<file path="src/rtl/sp1_arb4.sv">
// Four-requester round-robin arbiter with grant held until the owner signals done.
// Optional watchdog (macro SP1_ARB_TIMEOUT_EN) forces a release after TMO cycles without done.
module sp1_arb4 #(
  parameter int unsigned TMO = 255
) (
  input  logic       clk,
  input  logic       rst,
  input  logic [3:0] req,
  input  logic       done,
  output logic [3:0] gnt,
  output logic [1:0] gnt_id,
  output logic       busy,
  output logic       tmo
);

  typedef enum logic {S_IDLE = 1'b0, S_OWN = 1'b1} state_t;

  if (TMO < 1 || TMO > 255) begin : g_bad_tmo
    $error("sp1_arb4: TMO must be in 1..255");
  end

  state_t     state_q, state_d;
  logic [3:0] gnt_q, gnt_d;
  logic [1:0] gnt_id_q, gnt_id_d;
  logic       busy_q, busy_d;
  logic       tmo_q, tmo_d;
  logic [1:0] ptr_q, ptr_d;

  logic       tmo_fire;
  logic       release_w;
  logic [1:0] rel_ptr;
  logic [3:0] masked_req;
  logic [2:0] sel_idle;
  logic [2:0] sel_own;

  // Returns {found, index} of the first set bit at or after p, ascending modulo 4.
  function automatic logic [2:0] pick(input logic [3:0] r, input logic [1:0] p);
    logic [1:0] idx;
    logic [2:0] res;
    res = 3'b000;
    for (int i = 3; i >= 0; i--) begin
      idx = p + 2'(i);
      if (r[idx]) res = {1'b1, idx};
    end
    return res;
  endfunction

`ifdef SP1_ARB_TIMEOUT_EN
  localparam logic [7:0] TMO_LAST = 8'(TMO - 1);
  logic [7:0] cnt_q, cnt_d;

  assign tmo_fire = (state_q == S_OWN) && !done && (cnt_q == TMO_LAST);

  // Counts OWN cycles without done; any release (and therefore any grant) clears it.
  always_comb begin
    cnt_d = 8'd0;
    if (state_q == S_OWN && !release_w) cnt_d = cnt_q + 8'd1;
  end

  always_ff @(posedge clk) begin
    if (rst) cnt_q <= 8'd0;
    else     cnt_q <= cnt_d;
  end
`else
  assign tmo_fire = 1'b0;
`endif

  assign release_w  = (state_q == S_OWN) && (done || tmo_fire);
  assign rel_ptr    = gnt_id_q + 2'd1;
  // The releasing owner is masked so it can never win a back-to-back re-grant.
  assign masked_req = req & ~gnt_q;
  assign sel_idle   = pick(req, ptr_q);
  assign sel_own    = pick(masked_req, rel_ptr);

  // State register
  always_ff @(posedge clk) begin
    if (rst) begin
      state_q  <= S_IDLE;
      gnt_q    <= 4'b0000;
      gnt_id_q <= 2'd0;
      busy_q   <= 1'b0;
      tmo_q    <= 1'b0;
      ptr_q    <= 2'd0;
    end else begin
      state_q  <= state_d;
      gnt_q    <= gnt_d;
      gnt_id_q <= gnt_id_d;
      busy_q   <= busy_d;
      tmo_q    <= tmo_d;
      ptr_q    <= ptr_d;
    end
  end

  // Next-state logic
  always_comb begin
    state_d = state_q;
    case (state_q)
      S_IDLE:  if (req != 4'b0000) state_d = S_OWN;
      S_OWN:   if (release_w && !sel_own[2]) state_d = S_IDLE;
      default: state_d = S_IDLE;
    endcase
  end

  // Output logic
  always_comb begin
    gnt_d    = gnt_q;
    gnt_id_d = gnt_id_q;
    busy_d   = busy_q;
    tmo_d    = 1'b0;
    ptr_d    = ptr_q;
    case (state_q)
      S_IDLE: begin
        if (sel_idle[2]) begin
          gnt_d    = 4'b0001 << sel_idle[1:0];
          gnt_id_d = sel_idle[1:0];
          busy_d   = 1'b1;
        end
      end
      S_OWN: begin
        if (release_w) begin
          ptr_d = rel_ptr;
          tmo_d = tmo_fire;
          if (sel_own[2]) begin
            gnt_d    = 4'b0001 << sel_own[1:0];
            gnt_id_d = sel_own[1:0];
            busy_d   = 1'b1;
          end else begin
            gnt_d    = 4'b0000;
            gnt_id_d = 2'd0;
            busy_d   = 1'b0;
          end
        end
      end
      default: begin
        gnt_d    = 4'b0000;
        gnt_id_d = 2'd0;
        busy_d   = 1'b0;
      end
    endcase
  end

  assign gnt    = gnt_q;
  assign gnt_id = gnt_id_q;
  assign busy   = busy_q;
  assign tmo    = tmo_q;

endmodule

</file>
<file path="config.mk">
export PLATFORM = asap7
export DESIGN_NAME = sp1_arb4
export DESIGN_NICKNAME = d
export VERILOG_FILES = /design/src/rtl/sp1_arb4.sv
export SDC_FILE = /design/constraint.sdc
export NUM_CORES = 1
export LEC_CHECK = 0
export BUFFER_PORTS_ARGS = -buffer_cell BUFx2_ASAP7_75t_R
export CAP_MARGIN = 20
export CORE_UTILIZATION = 52
export CORNER = WC
export CTS_BUF_LIST = BUFx2_ASAP7_75t_R BUFx4_ASAP7_75t_R BUFx8_ASAP7_75t_R
export CTS_CLUSTER_SIZE = 28
export DETAILED_ROUTE_END_ITERATION = 8
export HOLD_SLACK_MARGIN = 3.0
export PLACE_DENSITY = 0.75
export SYNTH_ARGS = -nofsm -noshare
export SYNTH_HDL_FRONTEND = slang
export SYNTH_SLANG_ARGS = --single-unit
</file>
<file path="constraint.sdc">
# times in ps, capacitances in fF
create_clock -name clk -period 330 [get_ports clk]
set_input_delay 33 -clock clk [delete_from_list [all_inputs] [get_ports clk]]
set_output_delay 33 -clock clk [all_outputs]
set_load 2 [all_outputs]
</file>
==> flow_summary.json, run 1 <==
{
  "report.final.slew_viol_count": 0,
  "h-tree-depth": 1,
  "critPathCaptureType": "flip-flop",
  "status": "finished with violations",
  "drc": 0,
  "crit_chain": "AND2x2 > AO21x1 > AO32x1 > OR4x1 > AOI221x1",
  "period_minus_slack_ps": 354,
  "antenna_left": 0,
  "die_w_um": 6.84,
  "ctsLongestPathBuffers": 2,
  "initial_core_util": 0.553,
  "worst_hold_slack_ps": 20.7,
  "grt_pass1_wl_um": 404,
  "wl_per_cell_um": 1.51,
  "synthCells": 104,
  "power.density_nw_per_um2": 6900,
  "grt_usage": 0.0641,
  "startpoint_type": "flip-flop",
  "syn_avg_cell_area_um2": 0.117,
  "firstDrtPassIters": 2,
  "rows": 17,
  "hold_violations": 0,
  "wl_m3_um": 112,
  "fill_cells": 124,
  "dp_hpwl_um": 197,
  "ys_seq_area_frac": 0.239,
  "syn_area_um2": 12.2,
  "coreArea_um2": 22.1,
  "cts_tree": "built",
  "grt_pass1_vias": 922,
  "cpLargestDelayFamily": "compound AO/OA/AOI/OAI gates",
  "vdd_ir_drop_max_v": 0.00246,
  "grt_max_degree": 9,
  "hp-class": "in -> reg",
  "clock_sinks": 10,
  "drive_gt1_frac": 0.532,
  "finalSetupViolations": 5,
  "finalNetCount": 134,
  "crit_path_start": "gnt_id[1]",
  "yosys_warnings": 1,
  "wl_m4_um": 26,
  "cts-root-buf": "BUFx2",
  "routed_wl_um": 241,
  "min_period_over_period": 1.07,
  "die_area_um2": 46.8,
  "max_cap_violations": 0,
  "power.total_mw": 0.102,
  "fin_ws_ps": -23.6,
  "grt.m4_usage": 0.0189,
  "register_area_um2": 2.92,
  "dpl_worst_slack_ps": -19.5,
  "clk_latency_ps": 59,
  "path_max_fanout": 6,
  "syn_to_final_growth_pct": 20.8,
  "viasPerCell": 6.36,
  "fin_util": 0.668,
  "overflow": 0,
  "top_usage_layer": "M2",
  "synth.distinct_cells": 30,
  "cts_buffers": 3,
  "worst-setup-path-type": "reg -> reg",
  "critical-path-slowest-cell": "DFFHQNx1",
  "worst-path-buf-inv": 0,
  "leakagePower_nw": 163,
  "violations": "negative setup slack",
  "port_buffers": 13,
  "multiInputGateArea_um2": 7.70,
  "rsz0062_at_grt": "yes",
  "worstMarginPinSlew_ps": 88.5,
  "die_h_um": 6.84,
  "wl_m2_um": 95,
  "num_vias": 1018,
  "setup_tns_ps": -82.4,
  "gp_congestion": 0.557,
  "reg2reg_from": "gnt_id[1]",
  "cp.required_ps": 370,
  "ys_ff_latch": 10,
  "fin_worst_skew_ps": 4.22,
  "m2_usage": 0.150,
  "ios": 15,
  "drt_iter0_drc": 9,
  "syn_nets": 111,
  "worstHoldStart": "rst",
  "crit_arrival_ps": 394,
  "clkTransAtPathRegs_ps": 33,
  "max_slew_margin": 0.724,
  "slowest_delay_ps": 111,
  "grt_use_m3": 0.121,
  "num_antenna_cells": 0,
  "max_freq_mhz": 2830
}
## layout by cell type (no fill, tap or decap)
master	n
AOI221x1	4
BUFx2	26
AND4x1	1
AO31x2	1
NAND2x1	6
INVx2	4
AOI211x1	1
OR3x1	3
OAI21x1	3
AO21x1	5
OR5x1	1
AND2x2	11
TIELOx1	1
OR2x2	1
AOI22x1	1
BUFx3	3
AOI21x1	1
DFFHQNx1	10
OR4x1	2
AO22x1	1
INVx1	12
BUFx8	1
NAND3x1	1
OA21x2	12
AO221x1	2
OA211x2	7
AO32x1	1
AND3x1	3
XOR2x2	1
## registers in the layout (all words and copies together), names as in the netlist
signal   count
state_q      1
busy         1
gnt          4
ptr_q        2
gnt_id       2
## report_power, final
part	leakage [nW]	internal [mW]	switching [mW]
clock network	6.13	0.0152	0.0103
registers	28.4	0.0320	0.00366
logic	128	0.0215	0.0188
## worst register-to-register path, stage by stage (launching register included)
cell and delay [ps]:
DFFHQNx1 111, AND2x2 49, AO21x1 33, AO32x1 58, OR4x1 60, AOI221x1 24
## cells in the mapped netlist (all sizes together)
library cell  count  area [um^2]
TIELO             1       0.0437
XOR2              1        0.160
AOI221            4        0.816
AO31              1        0.233
AO32              1        0.117
AO21              5        0.437
OR4               2        0.204
OAI21             3        0.350
NAND3             1        0.160
AND4              1        0.102
AOI22             1        0.146
INV              16        0.744
OR3               3        0.262
NAND2             6        0.525
OR5               1        0.117
AOI211            1        0.175
AND2             11        0.962
DFFHQN           10         2.92
AO22              1        0.131
OA211             7        0.816
OR2               1       0.0875
AOI21             1        0.117
AO221             2        0.292
OA21             12         1.22
BUF               8        0.802
AND3              3        0.262
## logic make-up (layout without fill, tap and decap cells)
group,count (synthesis),count (layout),synth area share
XOR/XNOR,1,1,0.0131
buffers and inverters,24,46,0.127
other,1,1,0.00358
AO/OA/AOI/OAI,39,39,0.398
flip-flops,10,10,0.239
AND/OR/NAND/NOR,29,29,0.220
## per-layer routing
layer	share of wire	vias up
M3	0.46	84
M5	0.029	0
M4	0.11	10
M1	-	409
M2	0.39	515
M7	0	-
M6	0	0
## layout make-up
cell class	instances	area share
Tie cell	1	0.00297
Sequential cell	10	0.198
Tap cell	34	0.0673
Timing Repair Buffer	26	0.132
Inverter	16	0.0514
Clock buffer	4	0.0267
Multi-Input combinational cell	69	0.522
## metrics by stage
stage          instance area [um^2]  cells
4_1_cts                        14.6    159
2_1_floorplan                  12.2    104
6_report                       14.7    160
3_3_place_gp                   14.1    153
5_1_grt                        14.7    160
3_5_place_dp                   14.1    153
## repair_timing
item | in CTS | in global routing
pin swaps | 4 | 3
hold endpoints to repair | 1 | 0
hold buffers | 1 | 0
endpoints found under the setup margin | 5 | 7
resized for setup | 0 | 3
cloned | 0 | 0
setup buffers | 1 | 1
## final timing paths
kind	to	slack, ps	cells past startpoint
setup reg to reg	gnt[0]	-24	5
hold / removal	gnt[0]	21	3
hold reg to reg	busy	94	3
setup / recovery	gnt[0]	-24	5
(Power assumes the default switching activity.)
==> inputs of run 2 (changes only) <==
==> constraint.sdc (replaced) <==
# times in ps, capacitances in fF
create_clock -name clk -period 330 [get_ports clk]
set_input_delay 16.5 -clock clk [delete_from_list [all_inputs] [get_ports clk]]
set_output_delay 16.5 -clock clk [all_outputs]
set_load 2 [all_outputs]
==> flow_summary.json, run 2 (synthesis gave the netlist of run 1 again) <==
{
  "viasPerCell": 6.40,
  "holdPathStages": 3,
  "clk_latency_ps": 59,
  "coreArea_um2": 22.1,
  "final_cell_mix": "28 x BUFx2, 13 x INVx1, 12 x OA21x2, 11 x AND2x2, 10 x DFFHQNx1",
  "vdd_ir_drop_max_v": 0.00246,
  "drive_gt1_frac": 0.524,
  "fin_ws_ps": -23.8,
  "initial_core_util": 0.553,
  "overflow": 0,
  "leakagePower_nw": 161,
  "rsz0062_at_grt": "yes",
  "worstHoldStart": "rst",
  "crit_chain": "AND2x2 > AO21x1 > AO32x1 > OR4x1 > AOI221x1",
  "worstMarginPinSlew_ps": 88.5,
  "firstDrtPassIters": 2,
  "die_h_um": 6.84,
  "fin_util": 0.666,
  "grt_pass1_wl_um": 404,
  "ios": 15,
  "max_freq_mhz": 2830,
  "period_minus_slack_ps": 354,
  "violations": "negative setup slack",
  "report.final.slew_viol_count": 0,
  "path_max_fanout": 6,
  "max_cap_violations": 0,
  "min_period_over_period": 1.07,
  "wl_per_cell_um": 1.51,
  "syn_to_final_growth_pct": 20.4,
  "finalSetupViolations": 5,
  "cp.required_ps": 371,
  "status": "finished with violations",
  "crit_path_start": "gnt_id[1]",
  "finalNetCount": 134,
  "ctsLongestPathBuffers": 2,
  "cts_buffers": 3,
  "cts-root-buf": "BUFx2",
  "worst-setup-path-type": "reg -> reg",
  "final_common_cell": "BUFx2",
  "gp_congestion": 0.557,
  "critical-path-slowest-cell": "DFFHQNx1",
  "ff2ff_path_depth": 5,
  "reg2reg_from": "gnt_id[1]",
  "cts_tree": "built",
  "grt_pass1_vias": 922,
  "crit_arrival_ps": 394,
  "antenna_left": 0,
  "drc": 0,
  "startpoint_type": "flip-flop",
  "hp-class": "in -> reg",
  "max_slew_margin": 0.724,
  "die_area_um2": 46.8,
  "largest_reg_flops": 4,
  "fill_cells": 124,
  "hold_violations": 0,
  "clock_sinks": 10,
  "slowest_delay_ps": 111,
  "dp_hpwl_um": 197,
  "grt_usage": 0.0641,
  "h-tree-depth": 1,
  "grt_max_degree": 9,
  "routed_wl_um": 241,
  "num_antenna_cells": 0,
  "drt_iter0_drc": 10,
  "num_vias": 1024,
  "clkTransAtPathRegs_ps": 33,
  "critPathCaptureType": "flip-flop",
  "port_buffers": 13,
  "fin_worst_skew_ps": 4.29,
  "die_w_um": 6.84,
  "power.density_nw_per_um2": 6890,
  "power.total_mw": 0.101,
  "rows": 17
}
-- run 2: changes by cell type in the layout (fill, tap and decap cells not counted) --
cell   change
BUFx2      +2
BUFx3      -2
INVx1      +1
INVx2      -1
-- run 2: worst max-delay path: cells and delay by family, from the launching register on --
family           cells  cell delay, ps
AO/OA/AOI/OAI        3             115
AND/OR/NAND/NOR      2             107
flip-flops           1             111
-- run 2: repair_timing --
| action | 4_1_cts | 5_1_grt |
|---|---|---|
| pin swaps | 4 | 3 |
| setup endpoints to repair | 5 | 6 |
| setup buffers | 1 | 1 |
| endpoints found under the hold margin | 3 | 0 |
| hold buffers | 1 | 0 |
| resized for setup | 0 | 0 |
-- run 2: routing by layer --
metal	global-route usage	vias up	wire, um
M7	0	-	0
M6	0	0	0
M5	0.0219	0	7
M4	0.0189	10	27
M3	0.121	89	111
M2	0.150	516	95
M1	-	409	-
-- run 2: path summary, 6_finish.rpt --
kind | end | slack [ps]
worst min register to register | busy | 94
worst max-delay path | gnt[0] | -24
worst max register to register | gnt[0] | -24
worst min-delay path | gnt[0] | 4
-- run 2: power by group --
part,internal (mW),switching (mW),leakage (nW),total (mW)
sequential,0.0320,0.00364,28.4,0.0357
combinational,0.0212,0.0187,127,0.0401
clock,0.0152,0.0104,6.13,0.0255
total,0.0684,0.0327,161,0.101
-- run 2: through the flow --
step | hold slack, ps | setup WS, ps | std cells | TNS (ps) | cell area, um^2
3_5_place_dp | 51.1 | -19.5 | 153 | -57.2 | 14.1
2_1_floorplan | 13.0 | -39.5 | 104 | -90.2 | 12.2
6_report | 4.12 | -23.8 | 160 | -83.5 | 14.7
5_1_grt | 6.35 | -31.8 | 160 | -127 | 14.7
3_3_place_gp | 51.5 | -21.0 | 153 | -61.9 | 14.1
4_1_cts | 4.06 | -19.9 | 159 | -66.0 | 14.6
-- run 2: area by class of cell --
| cell class | count | area [um^2] | share of cell area |
|---|---|---|---|
| repair buffers | 26 | 1.91 | 0.130 |
| tie cells | 1 | 0.0437 | 0.00298 |
| clock buffers | 4 | 0.394 | 0.0268 |
| well taps | 34 | 0.991 | 0.0675 |
| inverters | 16 | 0.744 | 0.0506 |
| multi-input cells | 69 | 7.70 | 0.524 |
| flip-flops and latches | 10 | 2.92 | 0.198 |
==> inputs of run 3 (changes only) <==
--- a/config.mk
+++ b/config.mk
@@ -5,15 +5,16 @@
 export SDC_FILE = /design/constraint.sdc
 export NUM_CORES = 1
 export LEC_CHECK = 0
+export ABC_AREA = 1
 export BUFFER_PORTS_ARGS = -buffer_cell BUFx2_ASAP7_75t_R
 export CAP_MARGIN = 20
-export CORE_UTILIZATION = 52
+export CORE_UTILIZATION = 45
 export CORNER = WC
 export CTS_BUF_LIST = BUFx2_ASAP7_75t_R BUFx4_ASAP7_75t_R BUFx8_ASAP7_75t_R
 export CTS_CLUSTER_SIZE = 28
 export DETAILED_ROUTE_END_ITERATION = 8
 export HOLD_SLACK_MARGIN = 3.0
-export PLACE_DENSITY = 0.75
+export PLACE_DENSITY = 0.65
 export SYNTH_ARGS = -nofsm -noshare
 export SYNTH_HDL_FRONTEND = slang
 export SYNTH_SLANG_ARGS = --single-unit
==> flow_summary.json, run 3 <==
{
  "status": "finished with violations",
  "violations": "negative setup slack",
  "syn_nets": 188,
  "netlist_top_cells_count": "30 x OAI21x1, 28 x AOI21x1, 28 x NOR2x1",
  "clock_sinks": 10,
  "final_cell_mix": "52 x BUFx2, 30 x OAI21x1, 28 x NOR2x1, 28 x AOI21x1, 27 x INVx1",
  "synthCells": 181,
  "fin_util": 0.619,
  "fin_worst_skew_ps": 3.49,
  "num_vias": 1697,
  "cp.required_ps": 367,
  "final_common_cell": "BUFx2",
  "path_max_fanout": 7,
  "clockPowerShare": 0.112,
  "routed_wl_um": 420,
  "gp_congestion": 0.516,
  "ys_ff_latch": 10,
  "period_minus_slack_ps": 403,
  "syn_to_final_growth_pct": 33.5,
  "p_comb_frac": 0.708,
  "fill_cells": 236,
  "vdd_ir_drop_max_v": 0.00172,
  "worst-setup-path-type": "reg -> reg",
  "intPower_mw": 0.117,
  "rsz0062_at_grt": "yes",
  "dpl_worst_slack_ps": -74.5,
  "crit_arrival_ps": 440,
  "grt_pass1_vias": 1641,
  "holdPathStages": 4,
  "synth_flop_cell": "DFFHQNx1",
  "critPathMostFrequentCell": "NAND2x1",
  "synth_top_area_cell": "OAI21x1",
  "worst_hold_slack_ps": 22.1,
  "die_w_um": 8.60,
  "finalNetCount": 249,
  "synth_top_area_frac": 0.178,
  "ys_async_sr_fraction": 0,
  "clk_latency_ps": 58,
  "worstHoldEndpoint": "busy",
  "overflow": 0,
  "worstHoldStart": "rst",
  "viasPerCell": 5.87,
  "wl_per_cell_um": 1.45,
  "min_period_over_period": 1.22,
  "finalSetupViolations": 8,
  "swShare": 0.478,
  "synth.distinct_cells": 25,
  "grt_pass1_wl_um": 705,
  "worst-path-buf-inv": 2,
  "seqPwrFrac": 0.179,
  "ios": 15,
  "die_h_um": 8.60,
  "grt_max_degree": 15,
  "dp.cells": 278,
  "coreArea_um2": 42.3,
  "yosysMostFrequentCell": "OAI21x1",
  "critical-path-slowest-cell": "DFFHQNx1",
  "critPathCaptureType": "flip-flop",
  "ys_seq_area_frac": 0.149,
  "port_buffers": 13,
  "setup_tns_ps": -516,
  "h-tree-depth": 1,
  "fin_ws_ps": -72.9,
  "clkTransAtPathRegs_ps": 32,
  "final_cells": 289,
  "slowest_delay_ps": 96,
  "syn_area_um2": 19.6,
  "die_area_um2": 74.0,
  "cpLargestDelayFamily": "simple AND/OR/NAND/NOR gates",
  "drc": 0,
  "startpoint_type": "flip-flop",
  "num_antenna_cells": 0,
  "largest_reg_flops": 4,
  "ff2ff_path_depth": 10,
  "cts-root-buf": "BUFx2",
  "hp-class": "in -> reg",
  "drive_gt1_frac": 0.382,
  "hold_violations": 0,
  "max_slew_margin": 0.563,
  "rr_endpoint": "gnt[3]",
  "initial_core_util": 0.464,
  "cts_tree": "built",
  "p_switching_mw": 0.107,
  "max_cap_violations": 0,
  "r2r_slack_ps": -73,
  "yosys_warnings": 1,
  "report.final.slew_viol_count": 0,
  "max_freq_mhz": 2480,
  "reg2reg_from": "ptr_q[0]",
  "synth_area_leaders": "OAI21x1 18%, AOI21x1 17%, DFFHQNx1 15%",
  "dp_hpwl_um": 358,
  "rows": 24,
  "worstMarginPinSlew_ps": 140,
  "grt_usage": 0.0718,
  "ctsLongestPathBuffers": 2,
  "drt_iter0_drc": 0,
  "syn_avg_cell_area_um2": 0.108,
  "crit_chain": "BUFx6f > AND2x4 > BUFx6f > OAI21x1 > NAND2x1 > OAI21x1 > NAND2x1 > NAND2x1 > AOI21x1 > AOI21x1",
  "leakagePower_nw": 296,
  "power.density_nw_per_um2": 8550,
  "firstDrtPassIters": 1,
  "cts_buffers": 3,
  "antenna_left": 0
}
[run 3: cell types whose count changed in the layout (fill, tap and decap cells not counted), sizes merged, moves of 11 or more]
cell,before,now
AOI21,1,28
BUF,30,67
INV,16,31
NAND2,6,17
NOR2,0,33
OAI21,3,30
[run 3: final cells by class]
| type | instances | area (um^2) | area share |
|---|---|---|---|
| Clock buffer | 4 | 0.394 | 0.0150 |
| Inverter | 31 | 1.47 | 0.0562 |
| Multi-Input combinational cell | 132 | 14.8 | 0.564 |
| Sequential cell | 10 | 2.92 | 0.111 |
| Tap cell | 48 | 1.40 | 0.0534 |
| Tie cell | 1 | 0.0437 | 0.00167 |
| Timing Repair Buffer | 63 | 5.21 | 0.199 |
[run 3: worst register-to-register path, stage delays in order (launching register included)]
cell and delay (ps):
DFFHQNx1 96, BUFx6f 43, AND2x4 35, BUFx6f 27, OAI21x1 27, NAND2x1 21
OAI21x1 30, NAND2x1 21, NAND2x1 36, AOI21x1 26, AOI21x1 21
[run 3: worst max path at each step]
stage,start,to,slack (ps),depth (start not counted)
after floorplan,ptr_q[0],gnt[1],-84,9
after global placement,ptr_q[0],gnt[3],-67,10
after detailed placement,ptr_q[0],gnt[3],-74,10
after CTS,ptr_q[0],gnt_id[0],-70,9
after global routing,ptr_q[0],gnt[2],-87,10
final,ptr_q[0],gnt[3],-73,10
[run 3: cell families after synthesis]
logic type	count (synthesis)	synth area share
simple gates	63	0.316
flops	10	0.149
compound gates	66	0.392
xor+xnor	3	0.0245
other cells	1	0.00223
buf+inv	38	0.116
[run 3: power groups by stage]
stage               clock (mW)  sequential, mW  combinational (mW)
floorplan                    0          0.0400               0.116
global route            0.0265          0.0404               0.166
finish                  0.0252          0.0402               0.159
CTS                     0.0251          0.0398               0.157
global placement             0          0.0407               0.150
detailed placement           0          0.0409               0.152
[run 3: per-layer routing]
layer,wire length [um],track usage
M2,167,0.153
M3,226,0.162
M4,21,0.0154
M5,5,0.00977
M6,0,0
M7,0,0
[run 3: metrics by stage]
step	total power, mW	cell area (um^2)
2_1_floorplan	0.156	19.8
3_3_place_gp	0.191	24.8
3_5_place_dp	0.193	24.8
4_1_cts	0.222	25.8
5_1_grt	0.233	26.2
6_report	0.224	26.2
[run 3: repair_timing]
action / 4_1_cts / 5_1_grt
resized for setup: 4 / 7
setup endpoints to repair: 8 / 9
hold endpoints to repair: 2 / 0
gates cloned: 0 / 1
hold buffers: 1 / 0
setup buffers: 4 / 1
pin swaps: 2 / 8
